This run uses the IHP SG13G2 PDK with a modified .lib file. The gates' delay, capacitance and power values were changed, so the results differ from those of the original IHP SG13G2. The other PDK files (.lef, .gds, wire RC) are unchanged.

### src/rtl/dly_ctrl_pkg.sv
// Shared constants and types for the delay-line control decoder.
// Bundles the lane count, bus widths and control-bit positions.
package dly_ctrl_pkg;

  localparam int DLY_NUM_LANES = 20;
  localparam int DLY_ADDR_W    = 5;
  localparam int DLY_CTRL_W    = 3;

  localparam int DLY_CTRL_LOAD   = 2;
  localparam int DLY_CTRL_ADJ    = 1;
  localparam int DLY_CTRL_INCDEC = 0;

  typedef logic [DLY_CTRL_W-1:0] dly_ctrl_t;

endpackage

### src/rtl/dly_ctrl_reg.sv
// One lane's registered control bus.
// It holds the command while selected and zero otherwise.
module dly_ctrl_reg
  import dly_ctrl_pkg::*;
(
  input  logic      CLK,
  input  logic      RST,
  input  logic      sel_i,
  input  dly_ctrl_t cmd_i,
  output dly_ctrl_t ctrl_o
);

  dly_ctrl_t ctrl_d;
  dly_ctrl_t ctrl_q;

  always_comb begin
    ctrl_d = '0;
    if (sel_i) ctrl_d = cmd_i;
  end

  always_ff @(posedge CLK) begin
    if (RST) ctrl_q <= '0;
    else     ctrl_q <= ctrl_d;
  end

  assign ctrl_o = ctrl_q;

endmodule

### src/rtl/dly_sel_dcoder.sv
// Steers one delay command to one of 20 registered lane buses.
// Addresses 20..31 select no lane, so every bus clears.
module dly_sel_dcoder
  import dly_ctrl_pkg::*;
(
  input  logic       CLK,
  input  logic       RST,
  input  logic       DLY_LOAD,
  input  logic       DLY_ADJ,
  input  logic       DLY_INCDEC,
  input  logic [4:0] DLY_ADDR,
  output logic [2:0] DLY0_CNTRL,
  output logic [2:0] DLY1_CNTRL,
  output logic [2:0] DLY2_CNTRL,
  output logic [2:0] DLY3_CNTRL,
  output logic [2:0] DLY4_CNTRL,
  output logic [2:0] DLY5_CNTRL,
  output logic [2:0] DLY6_CNTRL,
  output logic [2:0] DLY7_CNTRL,
  output logic [2:0] DLY8_CNTRL,
  output logic [2:0] DLY9_CNTRL,
  output logic [2:0] DLY10_CNTRL,
  output logic [2:0] DLY11_CNTRL,
  output logic [2:0] DLY12_CNTRL,
  output logic [2:0] DLY13_CNTRL,
  output logic [2:0] DLY14_CNTRL,
  output logic [2:0] DLY15_CNTRL,
  output logic [2:0] DLY16_CNTRL,
  output logic [2:0] DLY17_CNTRL,
  output logic [2:0] DLY18_CNTRL,
  output logic [2:0] DLY19_CNTRL
);

  dly_ctrl_t                 cmd;
  logic [DLY_NUM_LANES-1:0]  sel;
  dly_ctrl_t                 ctrl [DLY_NUM_LANES];

  always_comb begin
    cmd                  = '0;
    cmd[DLY_CTRL_LOAD]   = DLY_LOAD;
    cmd[DLY_CTRL_ADJ]    = DLY_ADJ;
    cmd[DLY_CTRL_INCDEC] = DLY_INCDEC;
  end

  always_comb begin
    sel = '0;
    for (int i = 0; i < DLY_NUM_LANES; i++) begin
      sel[i] = (DLY_ADDR == DLY_ADDR_W'(i));
    end
  end

  for (genvar g = 0; g < DLY_NUM_LANES; g++) begin : g_lane
    dly_ctrl_reg u_reg (
      .CLK    (CLK),
      .RST    (RST),
      .sel_i  (sel[g]),
      .cmd_i  (cmd),
      .ctrl_o (ctrl[g])
    );
  end

  assign DLY0_CNTRL  = ctrl[0];
  assign DLY1_CNTRL  = ctrl[1];
  assign DLY2_CNTRL  = ctrl[2];
  assign DLY3_CNTRL  = ctrl[3];
  assign DLY4_CNTRL  = ctrl[4];
  assign DLY5_CNTRL  = ctrl[5];
  assign DLY6_CNTRL  = ctrl[6];
  assign DLY7_CNTRL  = ctrl[7];
  assign DLY8_CNTRL  = ctrl[8];
  assign DLY9_CNTRL  = ctrl[9];
  assign DLY10_CNTRL = ctrl[10];
  assign DLY11_CNTRL = ctrl[11];
  assign DLY12_CNTRL = ctrl[12];
  assign DLY13_CNTRL = ctrl[13];
  assign DLY14_CNTRL = ctrl[14];
  assign DLY15_CNTRL = ctrl[15];
  assign DLY16_CNTRL = ctrl[16];
  assign DLY17_CNTRL = ctrl[17];
  assign DLY18_CNTRL = ctrl[18];
  assign DLY19_CNTRL = ctrl[19];

endmodule

### config.mk
export PLATFORM = ihp-sg13g2
export DESIGN_NAME = dly_sel_dcoder
export DESIGN_NICKNAME = d
export VERILOG_FILES = /design/src/rtl/dly_ctrl_pkg.sv /design/src/rtl/dly_ctrl_reg.sv /design/src/rtl/dly_sel_dcoder.sv
export SDC_FILE = /design/constraint.sdc
export NUM_CORES = 1
export LEC_CHECK = 0
export BUFFER_PORTS_ARGS = -buffer_cell sg13g2_buf_2
export CAP_MARGIN = 20
export CORE_ASPECT_RATIO = 1.2
export CORE_MARGIN = 24
export CORE_UTILIZATION = 30
export CTS_CLUSTER_SIZE = 7
export DETAILED_ROUTE_END_ITERATION = 10
export GPL_TIMING_DRIVEN = 0
export HOLD_SLACK_MARGIN = 0.06
export LIB_FILES = /design/modified/sg13g2_stdcell_typ_1p20V_25C.lib
export PLACE_DENSITY = 0.55
export SETUP_SLACK_MARGIN = 0.15
export SYNTH_ARGS = -nofsm -noshare
export SYNTH_HDL_FRONTEND = slang
export SYNTH_SLANG_ARGS = --single-unit
### constraint.sdc
create_clock -name CLK -period 1 [get_ports CLK]
set_input_delay 0.15 -clock CLK [delete_from_list [all_inputs] [get_ports CLK]]
set_output_delay 0.15 -clock CLK [all_outputs]
set_load 0.03 [all_outputs]
### ihp-sg13g2_excerpts/config.mk
# Excerpt of ihp-sg13g2/config.mk
# The design's config.mk overrides what is set with ?=.
export DONT_USE_CELLS += \
sg13g2_lgcp_1 \
sg13g2_sighold \
sg13g2_slgcp_1 \
sg13g2_dfrbp_2
export MIN_ROUTING_LAYER    ?= Metal2
export MAX_ROUTING_LAYER    ?= Metal5
### ihp-sg13g2_excerpts/tech.lef
# Excerpt of ihp-sg13g2/lef/sg13g2_tech.lef
LAYER Metal2
  TYPE ROUTING ;
  DIRECTION VERTICAL ;
  PITCH 0.48 ;
  WIDTH 0.20 ;
END Metal2
LAYER Metal3
  TYPE ROUTING ;
  DIRECTION HORIZONTAL ;
  PITCH 0.42 ;
  WIDTH 0.20 ;
END Metal3
LAYER Metal4
  TYPE ROUTING ;
  DIRECTION VERTICAL ;
  PITCH 0.48 ;
  WIDTH 0.20 ;
END Metal4
LAYER Metal5
  TYPE ROUTING ;
  DIRECTION HORIZONTAL ;
  PITCH 0.42 ;
  WIDTH 0.20 ;
END Metal5
# Excerpt of ihp-sg13g2/lef/sg13g2_stdcell.lef
SITE CoreSite
  CLASS CORE ;
  SIZE 0.48 BY 3.78 ;
END CoreSite
### ihp-sg13g2_excerpts/setRC.tcl
# Excerpt of ihp-sg13g2/setRC.tcl
# kohm/um and pF/um, for estimates until the routed wires are extracted.
set_layer_rc -layer Metal2 -resistance 2.53519E-03 -capacitance 1.69121E-04
set_layer_rc -layer Metal3 -resistance 1.54329E-03 -capacitance 1.82832E-04
set_layer_rc -layer Metal4 -resistance 6.31424E-04 -capacitance 1.66454E-04
set_layer_rc -layer Metal5 -resistance 6.84051E-04 -capacitance 8.57431E-05
set_wire_rc -signal -resistance 2.07259E-03 -capacitance 1.73072E-04
set_wire_rc -clock -resistance 2.48603E-03 -capacitance 1.44812E-04
### ihp-sg13g2_excerpts/modified/cells.lib
/* Modified .lib (not the original IHP SG13G2 values) */
/* Excerpt of the modified library that the flow read. Cells: for some kinds of gate, the type with
   the most instances after synthesis (run 1). It also covers part of the worst setup path after
   layout (run 1). Some of that path's arcs have their delay table, with only the index points near
   the path's slews and loads. Further tables are examples, with their first few index points only.
   Other cells, attributes and tables are omitted. */
/* /design/modified/sg13g2_stdcell_typ_1p20V_25C.lib (modified) */
library (sg13g2_stdcell_typ_1p20V_25C) {
  delay_model : table_lookup;
  capacitive_load_unit (1,pf);
  leakage_power_unit : "1pW";
  time_unit : "1ns";
  voltage_unit : "1V";
  nom_voltage : 1.2;
  power_lut_template (POWER_7x7ds1) {
    variable_1 : input_transition_time;
    variable_2 : total_output_net_capacitance;
  }
  lu_table_template (TIMING_DELAY_7x7ds1) {
    variable_1 : input_net_transition;
    variable_2 : total_output_net_capacitance;
  }
  power_lut_template (passive_POWER_7x1ds1) {
    variable_1 : input_transition_time;
  }
  cell (sg13g2_buf_4) {
    area : 14.5152;
    cell_leakage_power : 786.035;
    pin (X) {
      direction : "output";
      function : "A";
      max_capacitance : 1.2;
      internal_power () {
        related_pin : "A";
        rise_power (POWER_7x7ds1) {
          index_1 ("0.0186, 0.0966");
          index_2 ("0.001, 0.0936");
          values ( \
            "0.0258314, 0.0283817", \
            "0.025453, 0.0272316" \
          );
        }
      }
    }
    pin (A) {
      direction : "input";
      capacitance : 0.00281363;
    }
  }
  cell (sg13g2_buf_8) {
    area : 23.5872;
    pin (X) {
      direction : "output";
      function : "A";
      max_capacitance : 2.4;
      timing () {
        related_pin : "A";
        timing_sense : positive_unate;
        timing_type : combinational;
        cell_rise (TIMING_DELAY_7x7ds1) {
          index_1 ("0.0186, 0.0966, 0.174");
          index_2 ("0.001, 0.1872");
          values ( \
            "0.0670445, 0.154453", \
            "0.112414, 0.201234", \
            "0.141931, 0.233107" \
          );
        }
      }
    }
    pin (A) {
      direction : "input";
      capacitance : 0.00650999;
    }
  }
  cell (sg13g2_dfrbpq_1) {
    area : 48.9888;
    cell_leakage_power : 929.139;
    pin (Q) {
      direction : "output";
      function : "IQ";
      max_capacitance : 0.3;
      timing () {
        related_pin : "CLK";
        timing_sense : non_unate;
        timing_type : rising_edge;
        cell_rise (TIMING_DELAY_7x7ds1) {
          index_1 ("0.0186, 0.0966");
          index_2 ("0.001, 0.0234");
          values ( \
            "0.181322, 0.257005", \
            "0.224904, 0.301254" \
          );
        }
      }
    }
    pin (CLK) {
      direction : "input";
      capacitance : 0.00182799;
      internal_power () {
        rise_power (passive_POWER_7x1ds1) {
          index_1 ("0.0186, 0.0966");
          values ( \
            "0.012041, 0.0116199" \
          );
        }
      }
    }
    pin (D) {
      direction : "input";
      capacitance : 0.000936949;
    }
    pin (RESET_B) {
      direction : "input";
      capacitance : 0.0033572;
    }
    ff (IQ,IQN) {
      clear : "RESET_B'";
      clocked_on : "CLK";
      next_state : "D";
    }
  }
  cell (sg13g2_inv_1) {
    area : 5.4432;
    cell_leakage_power : 114.036;
    pin (Y) {
      direction : "output";
      function : "!(A)";
      max_capacitance : 0.3;
      timing () {
        related_pin : "A";
        timing_sense : negative_unate;
        timing_type : combinational;
        cell_rise (TIMING_DELAY_7x7ds1) {
          index_1 ("0.0186, 0.0966");
          index_2 ("0.001, 0.0234, 0.039");
          values ( \
            "0.0341374, 0.140929, 0.212707", \
            "0.0661234, 0.211449, 0.286088" \
          );
        }
      }
    }
    pin (A) {
      direction : "input";
      capacitance : 0.00249468;
    }
  }
  cell (sg13g2_nand3b_1) {
    area : 12.7008;
    cell_leakage_power : 318.822;
    pin (Y) {
      direction : "output";
      function : "!(!A_N*B*C)";
      max_capacitance : 0.3;
      timing () {
        related_pin : "A_N";
        timing_sense : positive_unate;
        timing_type : combinational;
        cell_rise (TIMING_DELAY_7x7ds1) {
          index_1 ("0.0186, 0.0966");
          index_2 ("0.001, 0.0234");
          values ( \
            "0.0988342, 0.2151", \
            "0.159025, 0.27643" \
          );
        }
      }
    }
    pin (A_N) {
      direction : "input";
      capacitance : 0.00151134;
    }
    pin (B) {
      direction : "input";
      capacitance : 0.0020217;
    }
    pin (C) {
      direction : "input";
      capacitance : 0.00203309;
    }
  }
  cell (sg13g2_nor3_1) {
    area : 9.072;
    cell_leakage_power : 161.643;
    pin (Y) {
      direction : "output";
      function : "!(A+B+C)";
      max_capacitance : 0.3;
      timing () {
        related_pin : "A";
        timing_sense : negative_unate;
        timing_type : combinational;
        cell_rise (TIMING_DELAY_7x7ds1) {
          index_1 ("0.0186, 0.0966");
          index_2 ("0.001, 0.0234");
          values ( \
            "0.122059, 0.438207", \
            "0.162721, 0.481745" \
          );
        }
      }
      internal_power () {
        related_pin : "C";
        rise_power (POWER_7x7ds1) {
          index_1 ("0.0186, 0.0966, 0.174");
          index_2 ("0.001, 0.0234, 0.039");
          values ( \
            "0.00507432, 0.0056325, 0.00562151", \
            "0.00484372, 0.00526602, 0.00529179", \
            "0.0050449, 0.00517077, 0.00519752" \
          );
        }
      }
    }
    pin (A) {
      direction : "input";
      capacitance : 0.00273999;
    }
    pin (B) {
      direction : "input";
      capacitance : 0.00275026;
    }
    pin (C) {
      direction : "input";
      capacitance : 0.00263787;
    }
  }
  cell (sg13g2_or2_1) {
    area : 9.072;
    cell_leakage_power : 213.705;
    pin (X) {
      direction : "output";
      function : "(A+B)";
      max_capacitance : 0.3;
      timing () {
        related_pin : "A";
        timing_sense : positive_unate;
        timing_type : combinational;
        cell_rise (TIMING_DELAY_7x7ds1) {
          index_1 ("0.0186, 0.0966");
          index_2 ("0.001, 0.0234, 0.039");
          values ( \
            "0.065949, 0.143139, 0.193956", \
            "0.109431, 0.187233, 0.238111" \
          );
        }
      }
    }
    pin (A) {
      direction : "input";
      capacitance : 0.00172812;
    }
    pin (B) {
      direction : "input";
      capacitance : 0.00160798;
    }
  }
  cell (sg13g2_tiehi) {
    area : 7.2576;
    cell_leakage_power : 77.2279;
    pin (L_HI) {
      direction : "output";
      function : "1";
    }
  }
}
The following results are with the modified .lib, not the original.
# == Yosys cells after proc, flatten, opt, wreduce, memory -nomap -nowiden ==
# Index checks and enable logic that the tools add are counted.
# totals
ff_bits,60
input_bits,10
# op_classes
eq_ne,19
bitwise_logic,20
reduce_logical,21
# op_table
op,count
$eq A5 B4 Y1 const B,8
$reduce_or A2 Y1,20
$eq A5 B3 Y1 const B,4
$eq A5 B5 Y1 const B,4
$not A1 Y1,20
$eq A5 B2 Y1 const B,2
$eq A5 B1 Y1 const B,1
$logic_not A5 Y1,1

# == Logic depth before layout (Yosys ltp) ==
# Gate-level depths: netlist (run 1).
# logic_depth
depth_word,3
ltp_mapped,5

# == Cells and area by module ==
# A second synthesis (run 1) with hierarchy kept.
# unflattened
hier_cells,194
hier_area_um2,4256.6
# by_module_without_submodules
mod,n_inst,cells_per_inst,area_per_inst_um2,seq_area_each_um2
dly_ctrl_reg,20,8,194.1,147.0
dly_sel_dcoder,1,34,373.8,0.0

# == Worst setup path before layout (run 1) ==
# Ideal clock, no wire load.
# synth_path
path_kind,input to register
from,input port DLY_ADDR[3]
to,register g_lane[19].u_reg.ctrl_q[0]
setup_time_ps,178
t_arrival_ps,729
required_time_ps,822
setup_slack_ps,93
cell_stages,5
path_buffers,3
path_cell_list,buf_8 -> or2_1 -> buf_8 -> buf_16 -> nor4_2
# synth_via
elab_chain_len,3
# synth_lines
element,line_no,source
"start, declared",dly_sel_dcoder.sv:11,"input logic [4:0] DLY_ADDR,"
$eq A5 B5 Y1,dly_sel_dcoder.sv:48,sel[i] = (DLY_ADDR == DLY_ADDR_W'(i));
$not A1 Y1 (no line),-,
$reduce_or A2 Y1 (no line),-,
"end signal, assigned",dly_ctrl_reg.sv:23,else ctrl_q <= ctrl_d;
"end, declared",dly_ctrl_reg.sv:14,dly_ctrl_t ctrl_q;
# Every way passes these cells.
# A chain may end at the register's enable or synchronous reset.

# == Worst setup path in the final report (run 1) ==
# layout_path
from,register g_lane[9].u_reg.ctrl_q[0]
to,output port DLY9_CNTRL[0]
# layout_lines
element,line_no,source
"start, declared",dly_ctrl_reg.sv:14,
"start signal, assigned",dly_ctrl_reg.sv:23,
"end, declared",dly_sel_dcoder.sv:21,"output logic [2:0] DLY9_CNTRL,"
# No word-level cell between the ends.

# == Cells and area after synthesis (run 1), for the excerpt's cell types ==
# synth_cell_usage
lib_cell,count,total_area_um2
dfrbpq_1,60,2939.3
nor3_1,30,272.2
buf_4,6,87.1
nand3b_1,6,76.2
or2_1,3,27.2
inv_1,3,16.3
buf_8,2,47.2
tiehi,1,7.3
other types (9),46,740.3
total,157,4213.0

# == Worst setup path after layout (run 1), arc by arc ==
# With extracted wires. A load is pins plus wire; the timer also models wire resistance, so a delay can differ from the table's value at that load.
# layout_path_start
path_kind,register to output
launch_clk_at_ns,0.3637
# layout_arcs
lib_cell,pins,edges,wire_delay_in_ns,in_slew_ns,output_load_pF,cell_delay_ns,t_out_ns
dfrbpq_1,CLK to Q,rise to rise,0.0000,0.0354,0.0095,0.2196,0.5833
buf_8,A to X,rise to rise,0.0001,0.0561,0.0388,0.1063,0.6897
# layout_capture
t_arrival_ns,0.6908
required_time_ns,0.8500
setup_slack_ns,0.1592

The following results are with the modified .lib, not the original.
==> results.py, run 1 <==
metrics = {
    "run_status": {
        "outcome": "complete, but fails checks",
        "failed_checks": "max-fanout violations",
    },
    "timing": {
        "rsz0062_at_grt": "true",
        "timing.final.crit_share_pct": 84.08,
        "worstMarginPinSlew_ns": 0.4074,
        "timing.hold.ws_ns": 0.1232,
        "clock.fmax_ghz": 1.189,
        "finalMaxSlewViolations": 0,
        "finalCriticalPeriod_ns": 0.8408,
        "setup_tns_ns": 0,
        "setup_slack_ns": 0.1592,
        "max_slew_margin_pct": 83.75,
        "drv_fanout": 1,
        "setup_violations": 0,
        "hold_viol": 0,
    },
    "critical_path": {
        "critPathKind": "reg2out",
        "cp_slowest_cell": "dfrbpq_1",
        "crit_required_ns": 0.85,
        "cp_max_fo": 1,
        "cpPeakStageDelay_ns": 0.22,
        "worstPathArrival_ns": 0.69,
        "worstPathCellList": "buf_8",
        "path_buf_inv": 1,
        "crit_path_start_kind": "register",
        "cpLargestDelayFamily": "flip-flops",
        "end_kind": "primary output",
    },
    "finish": {
        "final_net_count": 327,
        "largest_reg_flops": 60,
        "layout-drive-gt1-share_pct": 49.84,
        "final_common_cell": "buf_8",
        "design_area_um2": 6873,
        "mostFrequentLayoutCells": "80 x buf_8, 60 x tiehi, 49 x dfrbpq_1, 18 x buf_2, 17 x nor4_2",
        "instances_no_fill": 319,
        "antenna_cells": 0,
        "area.growth.synth_to_final_pct": 63.14,
    },
    "drt": {
        "ant_nets": 0,
        "dr_total_vias": 1526,
        "wl_metal4_um": 89,
        "wl_metal3_um": 3917,
        "drt_iter0_markers": 73,
        "drc": 0,
        "drt-vias-per-instance": 4.784,
        "post_drt_wl_per_cell_um": 27.92,
        "wl_um": 8906,
        "drt-metal2-wl_um": 4898,
        "dr.pass1.iters": 4,
    },
    "placed_design": {
        "dpl.hpwl_um": 6858,
        "numPortBuffers": 67,
        "dpl_cell_area_um2": 5352,
        "place.gp.congestion": 0.5433,
        "place_worst_setup_slack_ns": -0.4076,
        "dp_cells": 296,
    },
    "global_routing": {
        "first_global_vias": 1675,
        "grt_max_degree": 17,
        "grt_pass1_wl_um": 13050,
        "track_usage_pct": 4.647,
        "grt_overflow": 0,
        "antenna_found_initial": 0,
    },
    "yosys": {
        "yosysSeqAreaShare_pct": 69.77,
        "synth_area_um2": 4213,
        "synth_cell_type_count": 17,
        "synthCells": 157,
        "syn_avg_cell_area_um2": 26.83,
        "yosysWarnings": 1,
        "ys_ff_latch": 60,
    },
    "floorplan": {
        "io-pin-count": 70,
        "dieArea_um2": 27770,
        "coreArea_um2": 13470,
        "num_rows": 33,
        "die_w_um": 156.2,
        "die_h_um": 177.8,
        "initial_core_util_pct": 31.27,
        "tap_cells": 0,
    },
    "power": {
        "p_leak_uw": 0.7402,
        "p_per_area_nw_per_um2": 906.1,
        "max-vdd-ir-drop_mv": 9.771,
    },
    "job": {
        "cap_violations": 0,
    },
    "min_path": {
        "hp-class": "in2reg",
    },
    "clocking": {
        "clk_pin_slew_ns": 0.04,
        "cts_buffer_depth": 2,
        "cts_inserted_buffers": 17,
        "cts_tree": "done",
        "cts-root-buf": "buf_4",
        "ctsHoldBuffers": 0,
        "htree_levels": 4,
        "cts.sinks": 60,
    },
}
where the power goes:
group | internal, µW | switching [µW]
Combinational | 160 | 141
Sequential | 3560 | 3.75
Clock | 1840 | 528
through the flow:
step	power [µW]	utilization, %
finish	6228	51.02
global route	6405	51.02
CTS	6265	50.20
detailed placement	3835	39.73
global placement	3819	39.03
floorplan	3759	-
routing by layer:
layer / up-vias / share of wire, % / GRT usage (%)
Metal5: - / 0 / 0
Metal4: 0 / 1.0 / 0
Metal3: 19 / 44 / 7.540
Metal2: 646 / 55 / 11.45
Metal1: 861 / - / -
kinds of logic after synthesis:
| group | share of synthesized area [%] |
|---|---|
| other cells | 0.1723 |
| buf+inv | 7.881 |
| simple gates | 22.18 |
| flops | 69.77 |
path summary, 6_finish.rpt:
check	start	depth (start not counted)	endpoint
setup / recovery	g_lane[9].u_reg.ctrl_o[0]	1	DLY9_CNTRL[0]
hold / removal	RST	3	g_lane[0].u_reg.ctrl_o[1]
timing repair:
action	in CTS	in global routing
setup buffers	2	0
setup endpoints to repair	109	81
gates resized for setup	144	23
pin swaps	3	1
hold endpoints to repair	0	0
synth_stat cells (all sizes together):
master,count,area [µm²]
or4,1,14.52
or2,3,27.22
nor2,9,65.32
nand2b,3,27.22
nand3,3,27.22
dfrbpq,60,2939
tiehi,1,7.258
nor3,30,272.2
inv,3,16.33
nand2,1,10.89
buf,16,315.7
nor4,21,413.7
nand3b,6,76.20
final cells by class:
class                           count  area, µm²
Tie cell                           60      435.5
Timing Repair Buffer               82       1660
Sequential cell                    60       2959
Multi-Input combinational cell     77       1043
Inverter                            3      16.33
Fill cell                         728       6599
Clock buffer                       21      428.2
Buffer                             16      330.2
Note: power is estimated with default switching activity, not from simulation.
==> run 2: changes to the inputs <==
ABC_AREA = 1   (was not set)
PLACE_DENSITY = 0.56   (was 0.55)
clock period = 0.8 ns   (was 1 ns; I/O delays follow)
The following results are with the modified .lib, not the original.
==> results.py, run 2 <==
metrics = {
    "timing": {
        "finalCriticalPeriod_ns": 0.8133,
        "finalMaxSlewViolations": 0,
        "worstMarginPinSlew_ns": 0.1925,
        "setup_slack_ns": -0.01327,
        "hold_viol": 2,
        "rsz0062_at_grt": "true",
        "setup_violations": 26,
        "max_slew_margin_pct": 92.32,
        "timing.hold.ws_ns": -0.01080,
        "drv_fanout": 1,
        "timing.final.crit_share_pct": 101.7,
        "setup_tns_ns": -0.1121,
        "clock.fmax_ghz": 1.230,
    },
    "critical_path": {
        "worstPathArrival_ns": 0.69,
        "critPathKind": "reg2out",
        "cp_slowest_cell": "dfrbpq_1",
        "path_buf_inv": 1,
        "cp_max_fo": 1,
        "crit_required_ns": 0.68,
        "cpLargestDelayFamily": "flip-flops",
        "crit_path_start_kind": "register",
        "cpPeakStageDelay_ns": 0.22,
        "path_depth": 1,
        "worstPathCellList": "buf_8",
        "end_kind": "primary output",
    },
    "finish": {
        "layout-drive-gt1-share_pct": 39.12,
        "mostFrequentLayoutCells": "85 x buf_8, 60 x tiehi, 52 x dfrbpq_1, 36 x and4_1, 26 x buf_1",
        "final_net_count": 348,
        "multi_input_area_um2": 952.6,
        "largest_reg_flops": 60,
        "area.growth.synth_to_final_pct": 74.73,
        "seq_area_um2": 2954,
        "nFillCells": 688,
        "antenna_cells": 0,
        "final_common_cell": "buf_8",
    },
    "drt": {
        "ant_nets": 0,
        "dr.pass1.iters": 4,
        "wl_metal4_um": 121,
        "wl_um": 9566,
        "drt-vias-per-instance": 4.800,
        "drt-metal2-wl_um": 5623,
        "post_drt_wl_per_cell_um": 28.14,
        "top_layer_used": "Metal4",
        "wl_metal3_um": 3821,
        "dr_total_vias": 1632,
        "drc": 0,
        "drt_iter0_markers": 57,
    },
    "floorplan": {
        "io-pin-count": 70,
        "dieArea_um2": 27040,
        "coreArea_um2": 13230,
        "initial_core_util_pct": 30.66,
        "num_rows": 33,
        "die_w_um": 154.2,
        "die_h_um": 175.4,
        "tap_cells": 0,
    },
    "global_routing": {
        "first_global_vias": 1785,
        "antenna_found_initial": 0,
        "track_usage_pct": 5.110,
        "grt_overflow": 0,
        "grt_max_degree": 17,
        "grt_pass1_wl_um": 14100,
    },
    "yosys": {
        "synth_ff_type": "dfrbpq_1",
        "synth_cell_type_count": 10,
        "yosys-top-cells-count": "60 x dfrbpq_1, 36 x and4_1, 24 x and3_1",
        "synth_compound_area_share_pct": 0,
        "yosysMostFrequentCell": "dfrbpq_1",
        "yosysSeqAreaShare_pct": 72.45,
        "yosysTopAreaCell": "dfrbpq_1",
        "synth_xor_area_share_pct": 0,
        "synth_area_um2": 4057,
        "synthCells": 156,
        "synth_mux_area_share_pct": 0,
        "synthSimpleGateAreaFrac_pct": 23.03,
        "synth_top_area_share_pct": 72.45,
        "ys_ff_latch": 60,
        "synth_comb_area_leader": "simple AND/OR/NAND/NOR gates",
        "netlist_top_cells_area": "dfrbpq_1 72%, and4_1 13%, and3_1 7.5%",
        "yosysWarnings": 1,
        "syn_avg_cell_area_um2": 26.01,
    },
    "clocking": {
        "cts_buffer_depth": 2,
        "cts_inserted_buffers": 17,
        "htree_levels": 4,
        "ctsHoldBuffers": 6,
        "cts.sinks": 60,
        "cts_tree": "done",
        "clk_pin_slew_ns": 0.04,
        "cts-root-buf": "buf_4",
    },
    "min_path": {
        "hold_depth": 3,
        "hp-class": "in2reg",
    },
    "power": {
        "max-vdd-ir-drop_mv": 15.61,
        "p_per_area_nw_per_um2": 1101,
        "p_leak_uw": 0.7182,
    },
    "placed_design": {
        "numPortBuffers": 66,
        "place.gp.congestion": 0.5141,
        "dpl.hpwl_um": 7294,
        "place_worst_setup_slack_ns": -0.4329,
    },
    "run_status": {
        "failed_checks": "negative hold slack, max-fanout violations, negative setup slack",
        "outcome": "complete, but fails checks",
    },
    "job": {
        "cap_violations": 0,
    },
}
run 2: changes by cell type in the layout (fill, tap and decap cells not counted), sizes merged, moves of 2 or more:
cell | previous run | this run
and2 | 0 | 5
or2 | 3 | 0
nand2b | 3 | 0
and3 | 0 | 24
buf | 119 | 138
nor4 | 21 | 0
nand3 | 3 | 0
and4 | 0 | 36
nor3 | 30 | 0
dlygate4sd3 | 0 | 6
nand3b | 6 | 0
nor2 | 9 | 7
run 2: area by class of cell:
class | instances | area share (%)
Buffer | 19 | 3.276
Clock buffer | 21 | 6.040
Inverter | 4 | 0.6143
Multi-Input combinational cell | 72 | 13.44
Sequential cell | 60 | 41.67
Tie cell | 60 | 6.143
Timing Repair Buffer | 104 | 28.82
run 2: through the flow:
step	cells	total power [µW]	area, µm²	util, %
2_1_floorplan	215	4628	4583	-
3_3_place_gp	281	4709	5182	39.16
3_5_place_dp	299	4742	5313	40.15
4_1_cts	336	7812	6936	52.42
5_1_grt	340	8034	7089	53.57
6_report	340	7808	7089	53.57
run 2: worst paths after layout:
check                             startpoint                         end  slack (ns)
hold / removal                           RST  g_lane[18].u_reg.ctrl_o[0]       -0.01
setup / recovery  g_lane[17].u_reg.ctrl_o[0]              DLY17_CNTRL[0]       -0.01
run 2: per-layer routing:
metal,vias up,GRT usage [%]
Metal5,-,0
Metal4,0,0
Metal3,14,7.580
Metal2,702,13.54
Metal1,916,-
run 2: repair_timing:
action | 4_1_cts | 5_1_grt
hold endpoints to repair | 16 | 5
resized for setup | 143 | 21
endpoints found under the setup margin | 111 | 100
pin swaps | 3 | 4
setup buffers | 10 | 4
run 2: cell families after synthesis:
kind of cell / after synthesis
and+or+nand+nor: 72
buffers and inverters: 23
DFF: 60
other: 1
run 2: where the power goes:
part / switching (µW) / internal [µW] / total, µW
registers: 4.71 / 4440 / 4450
clock network: 660 / 2300 / 2960
logic: 158 / 241 / 400
total: 823 / 6980 / 7810
